==> src/rtl/stereo_sync_pkg.sv <==
// stereo_sync_pkg: shared types and constants for the stereo pair synchroniser.
//   state_t    - alignment FSM states (HUNT on reset, LOCK once both streams sit at start-of-frame)
//   beat_t     - side-FIFO entry layout {tuser, tlast, tdata} at the default beat width
//   FIFO_PTR_W - pointer width of the default-depth side FIFO
//   ptr_width  - pointer width for an arbitrary power-of-two FIFO depth
package stereo_sync_pkg;

  typedef enum logic [0:0] {
    HUNT = 1'b0,
    LOCK = 1'b1
  } state_t;

  localparam int unsigned DEF_BPP        = 8;
  localparam int unsigned DEF_NPPC       = 4;
  localparam int unsigned DEF_TDATA_W    = DEF_BPP * DEF_NPPC;
  localparam int unsigned DEF_FIFO_DEPTH = 16;
  localparam int unsigned FIFO_PTR_W     = $clog2(DEF_FIFO_DEPTH);

  typedef struct packed {
    logic                   tuser;
    logic                   tlast;
    logic [DEF_TDATA_W-1:0] tdata;
  } beat_t;

  function automatic int unsigned ptr_width(input int unsigned depth);
    return (depth < 2) ? 1 : $clog2(depth);
  endfunction

endpackage

==> src/rtl/stereo_sync_fifo.sv <==
// stereo_sync_fifo: first-word-fall-through FIFO with registered full/empty flags.
//   clk, rst  - clock, asynchronous active-high reset (flushes contents)
//   in_valid  - write request; the write happens when in_valid && in_ready
//   in_ready  - registered !full; held low during reset and for the first edge after it
//   in_data   - entry to store
//   out_valid - head is valid (registered !empty); a write becomes visible one cycle later
//   out_pop   - consume the head (ignored while empty)
//   out_data  - head entry
module stereo_sync_fifo
  import stereo_sync_pkg::*;
#(
  parameter int unsigned WIDTH = 34,
  parameter int unsigned DEPTH = 16
) (
  input  logic             clk,
  input  logic             rst,
  input  logic             in_valid,
  output logic             in_ready,
  input  logic [WIDTH-1:0] in_data,
  output logic             out_valid,
  input  logic             out_pop,
  output logic [WIDTH-1:0] out_data
);

  localparam int unsigned     PTR_W    = ptr_width(DEPTH);
  localparam logic [PTR_W:0]  FULL_CNT = (PTR_W + 1)'(DEPTH);

  logic [WIDTH-1:0] mem [DEPTH];
  logic [PTR_W-1:0] wr_ptr, rd_ptr;
  logic [PTR_W:0]   count, count_next;
  logic             not_full_q, empty_q;
  logic             push, pop;

  assign push      = in_valid && not_full_q;
  assign pop       = out_pop && !empty_q;
  assign in_ready  = not_full_q;
  assign out_valid = !empty_q;
  assign out_data  = mem[rd_ptr];

  always_comb begin
    count_next = count;
    if (push && !pop)
      count_next = count + (PTR_W + 1)'(1);
    else if (!push && pop)
      count_next = count - (PTR_W + 1)'(1);
  end

  // not_full_q resets low so the upstream sees tready=0 until the first edge after release.
  always_ff @(posedge clk or posedge rst) begin
    if (rst) begin
      wr_ptr     <= '0;
      rd_ptr     <= '0;
      count      <= '0;
      not_full_q <= 1'b0;
      empty_q    <= 1'b1;
    end else begin
      if (push) wr_ptr <= wr_ptr + PTR_W'(1);
      if (pop)  rd_ptr <= rd_ptr + PTR_W'(1);
      count      <= count_next;
      not_full_q <= (count_next != FULL_CNT);
      empty_q    <= (count_next == '0);
    end
  end

  always_ff @(posedge clk) begin
    if (push) mem[wr_ptr] <= in_data;
  end

endmodule

==> src/rtl/stereo_pair_sync.sv <==
// stereo_pair_sync: joins rectified left/right AXI4-Stream video into one beat stream.
//   aclk, areset      - clock, asynchronous active-high reset (flushes FIFOs, back to HUNT)
//   s_axis_l_*        - left input stream (tvalid/tready/tdata/tlast/tuser=start-of-frame)
//   s_axis_r_*        - right input stream, same signals
//   m_axis_*          - joined stream, tdata = {right, left}; tuser/tlast from the left head
//   locked            - high while both streams are aligned (FSM in LOCK)
//   sync_lost         - one-cycle pulse the cycle after an L/R tuser/tlast mismatch
// Optional macro STEREO_SYNC_STATS_EN adds frame_count[31:0] (accepted start-of-frame beats)
// and resync_count[15:0] (sync_lost pulses, saturating).
module stereo_pair_sync
  import stereo_sync_pkg::*;
#(
  parameter int unsigned BPP              = 8,
  parameter int unsigned NPPC             = 4,
  parameter int unsigned AXIS_TDATA_WIDTH = BPP * NPPC,
  parameter int unsigned FIFO_DEPTH       = 16
) (
  input  logic                          aclk,
  input  logic                          areset,
  input  logic                          s_axis_l_tvalid,
  output logic                          s_axis_l_tready,
  input  logic [AXIS_TDATA_WIDTH-1:0]   s_axis_l_tdata,
  input  logic                          s_axis_l_tlast,
  input  logic                          s_axis_l_tuser,
  input  logic                          s_axis_r_tvalid,
  output logic                          s_axis_r_tready,
  input  logic [AXIS_TDATA_WIDTH-1:0]   s_axis_r_tdata,
  input  logic                          s_axis_r_tlast,
  input  logic                          s_axis_r_tuser,
  output logic                          m_axis_tvalid,
  input  logic                          m_axis_tready,
  output logic [2*AXIS_TDATA_WIDTH-1:0] m_axis_tdata,
  output logic                          m_axis_tlast,
  output logic                          m_axis_tuser,
  output logic                          locked,
  output logic                          sync_lost
`ifdef STEREO_SYNC_STATS_EN
  ,
  output logic [31:0]                   frame_count,
  output logic [15:0]                   resync_count
`endif
);

  typedef struct packed {
    logic                        tuser;
    logic                        tlast;
    logic [AXIS_TDATA_WIDTH-1:0] tdata;
  } side_beat_t;

  localparam int unsigned BEAT_W = $bits(side_beat_t);

  side_beat_t in_l, in_r, head_l, head_r;
  logic       hv_l, hv_r, pop_l, pop_r;
  logic       heads_match, m_valid, mismatch, sync_lost_q;
  state_t     state, state_d;

  assign in_l = '{tuser: s_axis_l_tuser, tlast: s_axis_l_tlast, tdata: s_axis_l_tdata};
  assign in_r = '{tuser: s_axis_r_tuser, tlast: s_axis_r_tlast, tdata: s_axis_r_tdata};

  stereo_sync_fifo #(.WIDTH(BEAT_W), .DEPTH(FIFO_DEPTH)) u_fifo_l (
    .clk      (aclk),
    .rst      (areset),
    .in_valid (s_axis_l_tvalid),
    .in_ready (s_axis_l_tready),
    .in_data  (in_l),
    .out_valid(hv_l),
    .out_pop  (pop_l),
    .out_data (head_l)
  );

  stereo_sync_fifo #(.WIDTH(BEAT_W), .DEPTH(FIFO_DEPTH)) u_fifo_r (
    .clk      (aclk),
    .rst      (areset),
    .in_valid (s_axis_r_tvalid),
    .in_ready (s_axis_r_tready),
    .in_data  (in_r),
    .out_valid(hv_r),
    .out_pop  (pop_r),
    .out_data (head_r)
  );

  assign heads_match = (head_l.tuser == head_r.tuser) && (head_l.tlast == head_r.tlast);

  // Heads only move on a pop, so an offered beat stays stable until accepted and
  // a mismatch can never appear while a beat is pending.
  always_comb begin
    state_d  = state;
    pop_l    = 1'b0;
    pop_r    = 1'b0;
    m_valid  = 1'b0;
    mismatch = 1'b0;
    case (state)
      HUNT: begin
        // Each side discards independently until it reaches a start-of-frame beat.
        pop_l = hv_l && !head_l.tuser;
        pop_r = hv_r && !head_r.tuser;
        if (hv_l && hv_r && head_l.tuser && head_r.tuser)
          state_d = LOCK;
      end
      LOCK: begin
        if (hv_l && hv_r) begin
          if (heads_match) begin
            m_valid = 1'b1;
            pop_l   = m_axis_tready;
            pop_r   = m_axis_tready;
          end else begin
            mismatch = 1'b1;
            state_d  = HUNT;
          end
        end
      end
      default: state_d = HUNT;
    endcase
  end

  always_ff @(posedge aclk or posedge areset) begin
    if (areset) begin
      state       <= HUNT;
      sync_lost_q <= 1'b0;
    end else begin
      state       <= state_d;
      sync_lost_q <= mismatch;
    end
  end

  assign m_axis_tvalid = m_valid;
  assign m_axis_tdata  = {head_r.tdata, head_l.tdata};
  assign m_axis_tlast  = head_l.tlast;
  assign m_axis_tuser  = head_l.tuser;
  assign locked        = (state == LOCK);
  assign sync_lost     = sync_lost_q;

`ifdef STEREO_SYNC_STATS_EN
  always_ff @(posedge aclk or posedge areset) begin
    if (areset) begin
      frame_count  <= '0;
      resync_count <= '0;
    end else begin
      if (m_valid && m_axis_tready && head_l.tuser)
        frame_count <= frame_count + 32'd1;
      if (sync_lost_q && (resync_count != '1))
        resync_count <= resync_count + 16'd1;
    end
  end
`endif

endmodule

==> config.mk <==
export PLATFORM = ihp-sg13g2
export DESIGN_NAME = stereo_pair_sync
export DESIGN_NICKNAME = d
export VERILOG_FILES = /design/src/rtl/stereo_sync_pkg.sv /design/src/rtl/stereo_sync_fifo.sv /design/src/rtl/stereo_pair_sync.sv
export SDC_FILE = /design/constraint.sdc
export NUM_CORES = 1
export LEC_CHECK = 0
export ABC_AREA = 0
export BUFFER_PORTS_ARGS = -buffer_cell sg13g2_buf_2
export CAP_MARGIN = 10
export CORE_MARGIN = 20
export CORE_UTILIZATION = 40
export CTS_CLUSTER_SIZE = 7
export DETAILED_ROUTE_END_ITERATION = 10
export SYNTH_ARGS = -nofsm -noshare
export SYNTH_HDL_FRONTEND = slang
export SYNTH_SLANG_ARGS = --single-unit
==> constraint.sdc <==
create_clock -name aclk -period 2.3 [get_ports aclk]
set_input_delay 0.345 -clock aclk [delete_from_list [all_inputs] [get_ports aclk]]
set_output_delay 0.345 -clock aclk [all_outputs]
set_load 0.05 [all_outputs]
==> run_results.csv, run 1 <==
group,metric,value,unit
yosys,synth.largest_area_cell,"sg13g2_dfrbpq_1",
worst_setup_path,crit_fanout,8,
status,failed_checks,"fanout limit",
layout,final_nets,4817,
layout,final_layout_size_suffix_gt1_share,12.18,%
yosys,synth.cells.most_frequent,"sg13g2_dfrbpq_1 (1120), sg13g2_mux2_1 (1097), sg13g2_mux4_1 (334)",
worst_setup_path,timing.critical_path.from_type,"register",
floorplanning,tapcell.inserted,0,
worst_setup_path,worst-endpoint-required,1960,ps
floorplanning,die_w,523.2,um
yosys,netlist_top_cells_area,"sg13g2_dfrbpq_1 (59%), sg13g2_mux2_1 (21%), sg13g2_mux4_1 (14%)",
yosys,synth_flop_cell,"sg13g2_dfrbpq_1",
clock_tree,numCtsBuffers,210,
yosys,yosysSeqAreaShare,58.74,%
worst_setup_path,crit_arrival,1910,ps
worst_setup_path,reg2reg_from,"u_fifo_r.rd_ptr[0]",
clock_tree,clockRootBuffer,"sg13g2_buf_16",
worst_hold_path,hold_removal_path_class,"primary input to register",
power,worst_ir_drop_vdd,18.40,mV
route,wire_per_inst,35.36,um
floorplanning,ios,144,
layout,multi_input_area,35060,um2
yosys,yosys.area_share.xor_xnor,0.2176,%
sta,grt_setup_unrepaired,"yes",
yosys,post_synth_inst_count,3208,
grt,globalRoute.busiestLayer,"Metal2",
layout,n_fill_cell,12011,
sta,achievable-frequency,0.4427,GHz
yosys,synth_compound_gate_area_share,0.6429,%
grt,grt.metal3_usage,13.73,%
sta,report.final.slew_viol_count,0,
clock_tree,cts_num_sinks,1120,
grt,grt_first_pass_wirelength,250.5,mm
layout,areaGrowthSynthToFinish,21.69,%
worst_setup_path,source_of_the_critical_timing_path,"u_fifo_r.rd_ptr[0]",
yosys,combinational_family_with_the_most_area_after_synthesis,"multiplexers",
floorplanning,die_h,523.2,um
sta,relSlewSlack,79.57,%
clock_tree,cts_buffer_depth,4,
grt,metal4_usage,0,%
sta,tightestPinTransition,512.2,ps
grt,grt_max_degree,17,
route,remaining_drc_errors,0,
yosys,netlist.area_leader.share,58.74,%
route,drt_first_iter_violations,1053,
power,pwr_density_cell,768.7,nW/um2
clock_tree,cts.htree.levels,5,
yosys,syn_area_per_cell,29.12,um2
yosys,synth_simple_gate_area_share,1.721,%
yosys,synth_warnings,1,
power,static-leakage-power,8296,nW
place,numPortBuffers,143,
floorplanning,rows,127,
sta,setup_viol_count_final,0,
route,vias,28530,
grt,antenna_violations_before_repair,0,
route,wl,167.8,mm
yosys,synthMuxAreaShare,34.93,%
clock_tree,clk_pin_slew,20,ps
sta,final.setup_skew,23.24,ps
floorplanning,core_area,231800,um2
place,placed_cell_area,103000,um2
status,status,"finished, violations left",
layout,antennaDiodeCount,0,
route,first_pass_iters,5,
route,detail_route.vias_per_cell,6.011,
grt,metal2_usage,18.06,%
yosys,most_frequent_cell_after_synthesis,"sg13g2_dfrbpq_1",
place,hpwl,121.8,mm
route,postRouteAntennaNets,0,
grt,gr-total-overflow,0,
yosys,syn_area,93410,um2
sta,hold_violations,0,
grt,vias_in_the_first_global_route,31928,
clock_tree,clk_latency,430,ps
layout,design_area,113700,um2
sta,setup-tns-final,0,ps
floorplanning,start_util,40.30,%
grt,grt_use_total,7.857,%
layout,seq_area,54880,um2
sta,number_of_max_fanout_violations_in_the_final_report,1,
sta,timing.final.crit_share,98.21,%
sta,finalCriticalPeriod,2259,ps
place,gp_congestion,0.4829,
worst_setup_path,timing_worst_setup_path_type,"register to output port",
worst_setup_path,worst_setup_path_end_kind,"output port",
clock_tree,tritoncts_clock_tree,"done",
yosys,post_synth_num_cell_types,39,
job,max_cap_viol_count,0,
floorplanning,floorplan.die_area,273800,um2
yosys,ys_seq_elements,1120,
worst_hold_path,worst_hold_startpoint,"s_axis_r_tdata[28]",
## path summary, 6_finish.rpt
| kind | slack, ps | cells after the start | end |
|---|---|---|---|
| min in group asynchronous | 390 | 2 | u_fifo_l.wr_ptr[2] |
| max | 40 | 9 | m_axis_tvalid |
| max in group asynchronous | 1360 | 4 | u_fifo_l.count[3] |
| min reg2reg | 310 | 1 | u_fifo_r.mem[15][10] |
| max reg2reg | 250 | 11 | u_fifo_r.empty_q |
| min | 130 | 2 | u_fifo_r.mem[13][28] |
## sequential cells by signal (all words and copies together), names as in the netlist
| name | cells |
|---|---|
| locked | 1 |
| sync_lost | 1 |
| u_fifo_l.count | 5 |
| u_fifo_l.empty_q | 1 |
| u_fifo_l.in_ready | 1 |
| u_fifo_l.mem | 544 |
| u_fifo_l.rd_ptr | 4 |
| u_fifo_l.wr_ptr | 4 |
| u_fifo_r.count | 5 |
| u_fifo_r.empty_q | 1 |
| u_fifo_r.in_ready | 1 |
| u_fifo_r.mem | 544 |
| u_fifo_r.rd_ptr | 4 |
| u_fifo_r.wr_ptr | 4 |
## repair_timing
item / in CTS / in global routing
resized for setup: 121 / 64
hold endpoints to repair: 4 / 1
pin swaps: 7 / 3
setup endpoints to repair: 66 / 56
setup buffers: 10 / 6
hold buffers: 4 / 1
## through the flow
stage	hold WS [ps]	cells	setup slack [ps]	util [%]	power (mW)
after floorplan	298.4	4295	311.9	-	61.24
after global placement	307.6	4511	35.47	44.45	66.97
after detailed placement	309.2	4511	-4.186	44.45	67.29
after CTS	0.6992	4739	-87.25	48.85	87.46
after global routing	3.353	4746	-215.6	49.03	90.76
final	130.2	4746	41.13	49.03	87.38
## layout make-up
type | instances | area share [%]
Multi-Input combinational cell | 1662 | 30.85
Timing Repair Buffer | 642 | 5.358
Tie cell | 1088 | 6.947
Sequential cell | 1120 | 48.28
Clock buffer | 212 | 8.460
Clock inverter | 2 | 0.009577
Inverter | 20 | 0.1006
## cell families after synthesis
group | after synthesis
other cells | 1
mux | 1431
compound gates | 54
buf+inv | 425
simple gates | 163
xor+xnor | 14
flops | 1120
## placed cells by master, fill, tap and decap left out, types with 6 or more instances in the layout
master,netlist,layout
sg13g2_nand4_1,8,8
sg13g2_dfrbpq_1,1120,1115
sg13g2_a21oi_1,19,18
sg13g2_buf_2,71,246
sg13g2_buf_1,312,299
sg13g2_inv_1,18,19
sg13g2_nor2b_1,6,6
sg13g2_nor3_1,12,10
sg13g2_o21ai_1,12,12
sg13g2_tiehi,1,1088
sg13g2_nand2b_1,11,11
sg13g2_a221oi_1,14,14
sg13g2_nand3_1,15,15
sg13g2_mux4_1,334,334
sg13g2_nor2_1,33,33
sg13g2_buf_8,10,30
sg13g2_nand2_1,18,18
sg13g2_nor3_2,4,6
sg13g2_buf_16,2,212
sg13g2_mux2_1,1097,1097
sg13g2_nor4_1,14,14
sg13g2_buf_4,10,62
sg13g2_and2_1,11,11
sg13g2_xnor2_1,11,11
## metal layers
metal	wire, um	vias up
Metal5	0	-
Metal3	79880	162
Metal4	1079	0
Metal2	86890	13251
Metal1	-	15117
## critical path: stages (launching register included)
cell             delay [ps]
sg13g2_dfrbpq_2         230
sg13g2_buf_8            110
sg13g2_mux2_1           170
sg13g2_nor3_2           100
sg13g2_or3_1            130
sg13g2_a21o_1           130
sg13g2_nand3_1          110
sg13g2_a221oi_1         240
sg13g2_buf_2            180
sg13g2_buf_8            110
## where the power goes
group	internal, mW	switching [mW]	total [mW]
combinational	14.6	10.9	25.5
clock	13.4	6.26	19.7
sequential	39.0	3.23	42.2
total	67.0	20.4	87.4
Note: power is estimated with default switching activity, not from simulation.
==> run 2, diff against run 1 <==
- SKIP_CTS_REPAIR_TIMING: default -> 1
- SYNTH_HIERARCHICAL: default -> 1
==> run_results.csv, run 2 <==
group,metric,value,unit
status,status,"finished, violations left",
status,failed_checks,"fanout limit",
grt,gr-total-overflow,0,
layout,layout.cells.non_filler,5184,
power,static-leakage-power,8489,nW
place,numPortBuffers,143,
clock_tree,clk_latency,420,ps
route,postRouteAntennaNets,0,
layout,n_fill_cell,12524,
worst_setup_path,worst_path_largest_cell_delay,200,ps
worst_setup_path,cp_slowest_cell,"sg13g2_buf_4",
sta,relSlewSlack,81.73,%
sta,achievable-frequency,0.4671,GHz
worst_hold_path,hold_path_cells,2,
power,internal-power,67.36,mW
grt,vias_in_the_first_global_route,33896,
clock_tree,clk_pin_slew,20,ps
floorplanning,ios,144,
power,pwr_density_cell,773.5,nW/um2
yosys,post_synth_num_cell_types,35,
layout,areaGrowthSynthToFinish,20.46,%
place,gp_congestion,0.4802,
layout,final_layout_size_suffix_gt1_share,12.29,%
worst_setup_path,source_of_the_critical_timing_path,"u_fifo_r/rd_ptr[1]",
worst_setup_path,path_common_cell,"sg13g2_buf_4",
place,hpwl,129.9,mm
worst_setup_path,reg2reg_from,"u_fifo_r/rd_ptr[1]",
worst_setup_path,crit_fanout,8,
clock_tree,numCtsBuffers,209,
worst_setup_path,worstSetupEndpoint,"m_axis_tdata[52]",
power,worst_ir_drop_vdd,25.05,mV
place,dp.cells,4956,
sta,setup_viol_count_final,0,
clock_tree,tritoncts_clock_tree,"done",
sta,setup-tns-final,0,ps
route,detail_route.vias_per_cell,5.910,
clock_tree,cts_buffer_depth,4,
layout,final_common_cell,"sg13g2_mux2_1",
yosys,netlist.area_leader.share,57.40,%
worst_setup_path,worst-endpoint-required,1960,ps
yosys,syn_area_per_cell,26.60,um2
clock_tree,clockRootBuffer,"sg13g2_buf_16",
yosys,synth_flop_cell,"sg13g2_dfrbpq_1",
yosys,most_frequent_cell_after_synthesis,"sg13g2_mux2_1",
grt,metal4_usage,0.02355,%
sta,holdWs,127.2,ps
floorplanning,floorplan.die_area,279700,um2
yosys,netlist_top_cells_area,"sg13g2_dfrbpq_1 (57%), sg13g2_mux2_1 (21%), sg13g2_mux4_1 (8.5%)",
sta,number_of_max_fanout_violations_in_the_final_report,1,
worst_setup_path,timing_worst_setup_path_type,"register to output port",
worst_setup_path,worstRegToRegCells,13,
layout,design_area,115100,um2
yosys,synth.cells.most_frequent,"sg13g2_mux2_1 (1128), sg13g2_dfrbpq_1 (1120), sg13g2_mux4_1 (213)",
worst_hold_path,worst_hold_startpoint,"s_axis_r_tdata[17]",
floorplanning,start_util,40.43,%
yosys,synth_warnings,5,
floorplanning,die_w,528.8,um
yosys,ys_seq_elements,1120,
grt,grt_max_degree,17,
sta,final.setup_skew,13.67,ps
yosys,syn_area,95580,um2
route,wire_per_inst,34.20,um
grt,antenna_violations_before_repair,1,
worst_setup_path,r2r_end,"u_fifo_l/empty_q",
power,switching_component_of_the_power,21.69,mW
layout,seq_area,54880,um2
grt,grt_first_pass_wirelength,263.0,mm
grt,grt.metal3_usage,13.64,%
floorplanning,tapcell.inserted,0,
sta,finalCriticalPeriod,2141,ps
route,wl,177.3,mm
clock_tree,cts_num_sinks,1120,
route,first_pass_iters,5,
grt,globalRoute.busiestLayer,"Metal2",
power,seq_power_share,47.9,%
worst_setup_path,crit_arrival,1800,ps
job,max_cap_viol_count,0,
route,remaining_drc_errors,0,
power,netSwitchingFraction,24.35,%
power,comb_power_share,30.2,%
place,placed_cell_area,104100,um2
sta,report.final.slew_viol_count,0,
floorplanning,rows,128,
sta,tightestPinTransition,458.2,ps
floorplanning,die_h,528.8,um
yosys,post_synth_inst_count,3594,
sta,hold_violations,0,
layout,final_nets,5259,
worst_setup_path,timing.reg2reg.setup_slack,210,ps
floorplanning,core_area,236400,um2
worst_hold_path,hold_removal_path_class,"primary input to register",
worst_setup_path,timing.critical_path.from_type,"register",
route,vias,30637,
sta,timing.final.crit_share,93.08,%
yosys,synth.largest_area_cell,"sg13g2_dfrbpq_1",
clock_tree,cts.htree.levels,5,
yosys,yosysSeqAreaShare,57.40,%
grt,metal2_usage,19.00,%
route,drt_first_iter_violations,1263,
layout,antennaDiodeCount,0,
layout,largest_registers,"u_fifo_l/mem (544), u_fifo_r/mem (544)",
sta,grt_setup_unrepaired,"yes",
worst_setup_path,cells_along_the_critical_path,"buf_2 -> buf_4 -> buf_2 -> buf_4 -> mux4_1 -> and2_1 -> a21oi_1 -> o21ai_1 -> buf_4",
layout,most-common-layout-cells,"sg13g2_mux2_1 (1128), sg13g2_dfrbpq_1 (1115), sg13g2_tiehi (1088)",
place,place_ws,67.61,ps
power,portion_of_total_power_attributed_to_the_clock_network,21.9,%
sta,timing.final.ws_setup,159.2,ps
worst_setup_path,worst_setup_path_end_kind,"output port",
grt,grt_use_total,8.049,%
layout,multi_input_area,35430,um2
[run 2: cells by family (layout without fill, tap and decap cells)]
| logic type | Yosys count | in the layout | share of synthesized area (%) |
|---|---|---|---|
| muxes | 1341 | 1341 | 29.90 |
| DFF | 1120 | 1120 | 57.40 |
| buffers and inverters | 426 | 930 | 5.634 |
| and+or+nand+nor | 373 | 373 | 3.415 |
| AOI/OAI and AO/OA | 303 | 303 | 3.189 |
| xor gates and xnor gates | 29 | 29 | 0.4404 |
| other | 2 | 1088 | 0.01519 |
[run 2: power groups by stage]
stage	clock network, mW	registers, mW	logic (mW)
final	19.5	42.6	26.9
after global routing	20.4	43.4	29.0
after CTS	19.6	42.7	25.6
after detailed placement	0	42.9	25.4
after global placement	0	42.7	25.2
after floorplan	0	41.4	20.4
[run 2: stage by stage]
| stage | util, % | power, mW |
|---|---|---|
| after floorplan | - | 61.85 |
| after global placement | 44.04 | 67.88 |
| after detailed placement | 44.04 | 68.26 |
| after CTS | 48.05 | 87.89 |
| after global routing | 48.70 | 92.74 |
| final | 48.70 | 89.06 |
[run 2: layout make-up]
| class | instances | share of cell area, % |
|---|---|---|
| inverter | 11 | 0.05515 |
| tie | 1088 | 6.858 |
| timing repair buffer | 710 | 6.424 |
| sequential | 1120 | 47.66 |
| clock buffer | 209 | 8.233 |
| multi-input combinational | 2046 | 30.77 |
[run 2: worst max-delay path, delay by kind of cell, from the launching register on]
| kind | cells | cell delay (ps) |
|---|---|---|
| compound gates | 2 | 150 |
| mux | 1 | 110 |
| simple gates | 1 | 90 |
| buf+inv | 5 | 830 |
| flops | 1 | 190 |
[run 2: worst min-delay path by stage]
stage	endpoint
CTS	u_fifo_l/mem[8][8]
global placement	u_fifo_r/wr_ptr[1]
floorplan	u_fifo_r/count[3]
detailed placement	u_fifo_r/wr_ptr[0]
finish	u_fifo_r/mem[12][17]
global route	u_fifo_l/mem[7][16]
[run 2: routing by layer]
| metal | part of all wire, % | routed length (um) |
|---|---|---|
| Metal5 | 0 | 0 |
| Metal3 | 46 | 81400 |
| Metal2 | 53 | 94040 |
| Metal4 | 1.0 | 1822 |
==> run 3, diff against run 2 <==
- CELL_PAD_IN_SITES_DETAIL_PLACEMENT: default -> 1
- CELL_PAD_IN_SITES_GLOBAL_PLACEMENT: default -> 1
- CTS_CLUSTER_SIZE: 7 -> default
- PLACE_DENSITY_LB_ADDON: default -> 0.1
==> run_results.csv, run 3 (same netlist as run 2, synthesis figures left out) <==
group,metric,value,unit
place,hpwl,143.0,mm
clock_tree,cts.htree.levels,5,
grt,grt_first_pass_wirelength,282.6,mm
clock_tree,cts_num_sinks,1120,
route,remaining_drc_errors,0,
route,wl,194.3,mm
power,pwr_density_cell,774.5,nW/um2
place,gp_congestion,0.4793,
sta,finalCriticalPeriod,2174,ps
floorplanning,floorplan.die_area,279700,um2
layout,post-route-util,48.75,%
grt,gr-total-overflow,0,
worst_setup_path,cells_along_the_critical_path,"buf_8 -> nand2b_1 -> o21ai_1 -> a221oi_1 -> o21ai_1 -> nand2_2 -> xnor2_1 -> buf_2 -> nand2_2 -> nor2_2 -> buf_8",
clock_tree,numCtsBuffers,189,
route,drt_first_iter_violations,933,
worst_setup_path,worst-endpoint-required,1960,ps
power,portion_of_total_power_attributed_to_the_clock_network,21.2,%
floorplanning,die_w,528.8,um
route,detail_route.vias_per_cell,5.871,
status,status,"finished, violations left",
power,switching_component_of_the_power,22.09,mW
place,place_ws,-7.276,ps
route,first_pass_iters,4,
power,seq_power_share,47.9,%
sta,grt_setup_unrepaired,"yes",
worst_setup_path,cp_slowest_cell,"sg13g2_dfrbpq_2",
layout,antennaDiodeCount,0,
clock_tree,clk_latency,430,ps
route,detailroute.wirelength.metal4,1.692,mm
layout,areaGrowthSynthToFinish,20.58,%
worst_setup_path,worstRegToRegCells,14,
power,comb_power_share,30.9,%
worst_hold_path,hold_removal_path_class,"primary input to register",
power,worst_ir_drop_vdd,7.693,mV
layout,final_nets,5268,
grt,grt_max_degree,17,
floorplanning,core_area,236400,um2
sta,timing.final.ws_setup,125.8,ps
worst_hold_path,worst_hold_startpoint,"s_axis_r_tdata[31]",
sta,final.setup_skew,11.81,ps
layout,final_common_cell,"sg13g2_mux2_1",
sta,holdWs,118.4,ps
route,highest-signal-layer,"Metal4",
worst_setup_path,crit_fanout,8,
floorplanning,rows,128,
worst_setup_path,reg2reg_from,"u_fifo_r/rd_ptr[0]",
floorplanning,ios,144,
grt,grt_use_total,8.811,%
power,internal-power,67.17,mW
worst_setup_path,worst_setup_path_end_kind,"output port",
place,numPortBuffers,143,
floorplanning,tapcell.inserted,0,
worst_setup_path,r2r_end,"u_fifo_r/empty_q",
layout,final_layout_size_suffix_gt1_share,13.10,%
floorplanning,die_h,528.8,um
grt,antenna_violations_before_repair,1,
layout,design_area,115300,um2
place,placed_cell_area,104300,um2
worst_hold_path,hold_path_cells,2,
power,netSwitchingFraction,24.74,%
sta,relSlewSlack,76.51,%
route,metal3_wirelength,88.64,mm
clock_tree,cts_buffer_depth,4,
layout,most-common-layout-cells,"sg13g2_mux2_1 (1128), sg13g2_dfrbpq_1 (1112), sg13g2_tiehi (1088)",
clock_tree,clockRootBuffer,"sg13g2_buf_16",
route,wire_per_inst,37.33,um
worst_setup_path,worst_path_largest_cell_delay,240,ps
layout,largest_registers,"u_fifo_l/mem (544), u_fifo_r/mem (544)",
floorplanning,start_util,40.43,%
status,failed_checks,"fanout limit",
clock_tree,tritoncts_clock_tree,"done",
clock_tree,clk_pin_slew,20,ps
worst_setup_path,timing.critical_path.from_type,"register",
worst_setup_path,path_delay_family,"simple AND/OR/NAND/NOR gates",
sta,report.final.slew_viol_count,0,
sta,number_of_max_fanout_violations_in_the_final_report,1,
power,static-leakage-power,8067,nW
sta,tightestPinTransition,589.0,ps
route,wl_metal2,104.0,mm
route,postRouteAntennaNets,0,
grt,vias_in_the_first_global_route,34763,
worst_setup_path,timing_worst_setup_path_type,"register to output port",
route,vias,30556,
job,max_cap_viol_count,0,
sta,achievable-frequency,0.4599,GHz
sta,timing.final.crit_share,94.53,%
layout,n_fill_cell,13967,
worst_setup_path,cp_num_cells,11,
sta,setup_viol_count_final,0,
worst_setup_path,timing.reg2reg.setup_slack,180,ps
worst_setup_path,crit_buf_inv,3,
sta,hold_violations,0,
worst_hold_path,timing.hold.worst_endpoint,"u_fifo_r/mem[8][31]",
worst_setup_path,crit_arrival,1830,ps
==> run 3: cell types whose count changed in the layout (fill, tap and decap cells not counted), moves of 3 or more <==
cell	before	now
sg13g2_dfrbpq_1	1115	1112
sg13g2_buf_2	229	245
sg13g2_buf_8	69	64
sg13g2_buf_1	320	315
sg13g2_nor3_1	25	19
sg13g2_dfrbpq_2	5	8
sg13g2_a21oi_1	35	29
sg13g2_buf_16	210	204
sg13g2_a21oi_2	10	16
sg13g2_nor3_2	0	6
sg13g2_buf_4	89	110
==> run 3: worst max path at each step <==
stage                       start               end  slack [ps]
2_1_floorplan  u_fifo_l/rd_ptr[0]  u_fifo_r/empty_q           2
3_3_place_gp   u_fifo_l/rd_ptr[0]  m_axis_tdata[15]          30
3_5_place_dp   u_fifo_l/rd_ptr[0]   m_axis_tdata[7]          -7
4_1_cts        u_fifo_l/rd_ptr[0]   m_axis_tdata[7]        -540
5_1_grt        u_fifo_r/rd_ptr[0]  m_axis_tdata[41]         -90
6_report       u_fifo_l/rd_ptr[0]     m_axis_tvalid         130
==> run 3: metal layers <==
| metal | GRT usage (%) | up-vias |
|---|---|---|
| Metal1 | - | 16262 |
| Metal2 | 20.90 | 14164 |
| Metal3 | 14.84 | 130 |
| Metal4 | 0.03385 | 0 |
| Metal5 | 0 | - |
==> run 3: layout make-up <==
class	instances	area (um2)	share of cell area (%)
clock buffer	201	9117	7.910
tie	1088	7896	6.851
inverter	11	63.50	0.05510
multi-input combinational	2046	35520	30.81
timing repair buffer	739	7784	6.753
sequential	1120	54880	47.62
==> run 3: power by group through the flow <==
stage	registers, mW	logic (mW)	clock network, mW
2_1_floorplan	41.4	20.4	0
3_3_place_gp	42.9	25.8	0
3_5_place_dp	43.0	26.0	0
4_1_cts	42.8	26.2	19.2
5_1_grt	43.5	29.9	19.9
6_report	42.7	27.6	19.0
==> run 3: worst register-to-register path, stage delays in order (launching register included) <==
cell and delay, ps:
sg13g2_dfrbpq_2 220, sg13g2_buf_4 90, sg13g2_mux4_1 190, sg13g2_nor2b_1 100
sg13g2_a21oi_1 40, sg13g2_o21ai_1 180, sg13g2_xnor2_1 150, sg13g2_buf_1 100
sg13g2_nand3_1 90, sg13g2_o21ai_1 140, sg13g2_nand2_1 120, sg13g2_nor4_1 240
sg13g2_a22oi_1 120, sg13g2_xnor2_1 140, sg13g2_nand2b_1 90
==> run 3: metrics by stage <==
stage                     cells  TNS [ps]  power [mW]
after floorplan            4680         0       61.85
after global placement     4970         0       68.65
after detailed placement   4970    -7.276       68.97
after CTS                  5171    -22120       88.11
after global routing       5205    -695.8       93.21
final                      5205         0       89.27
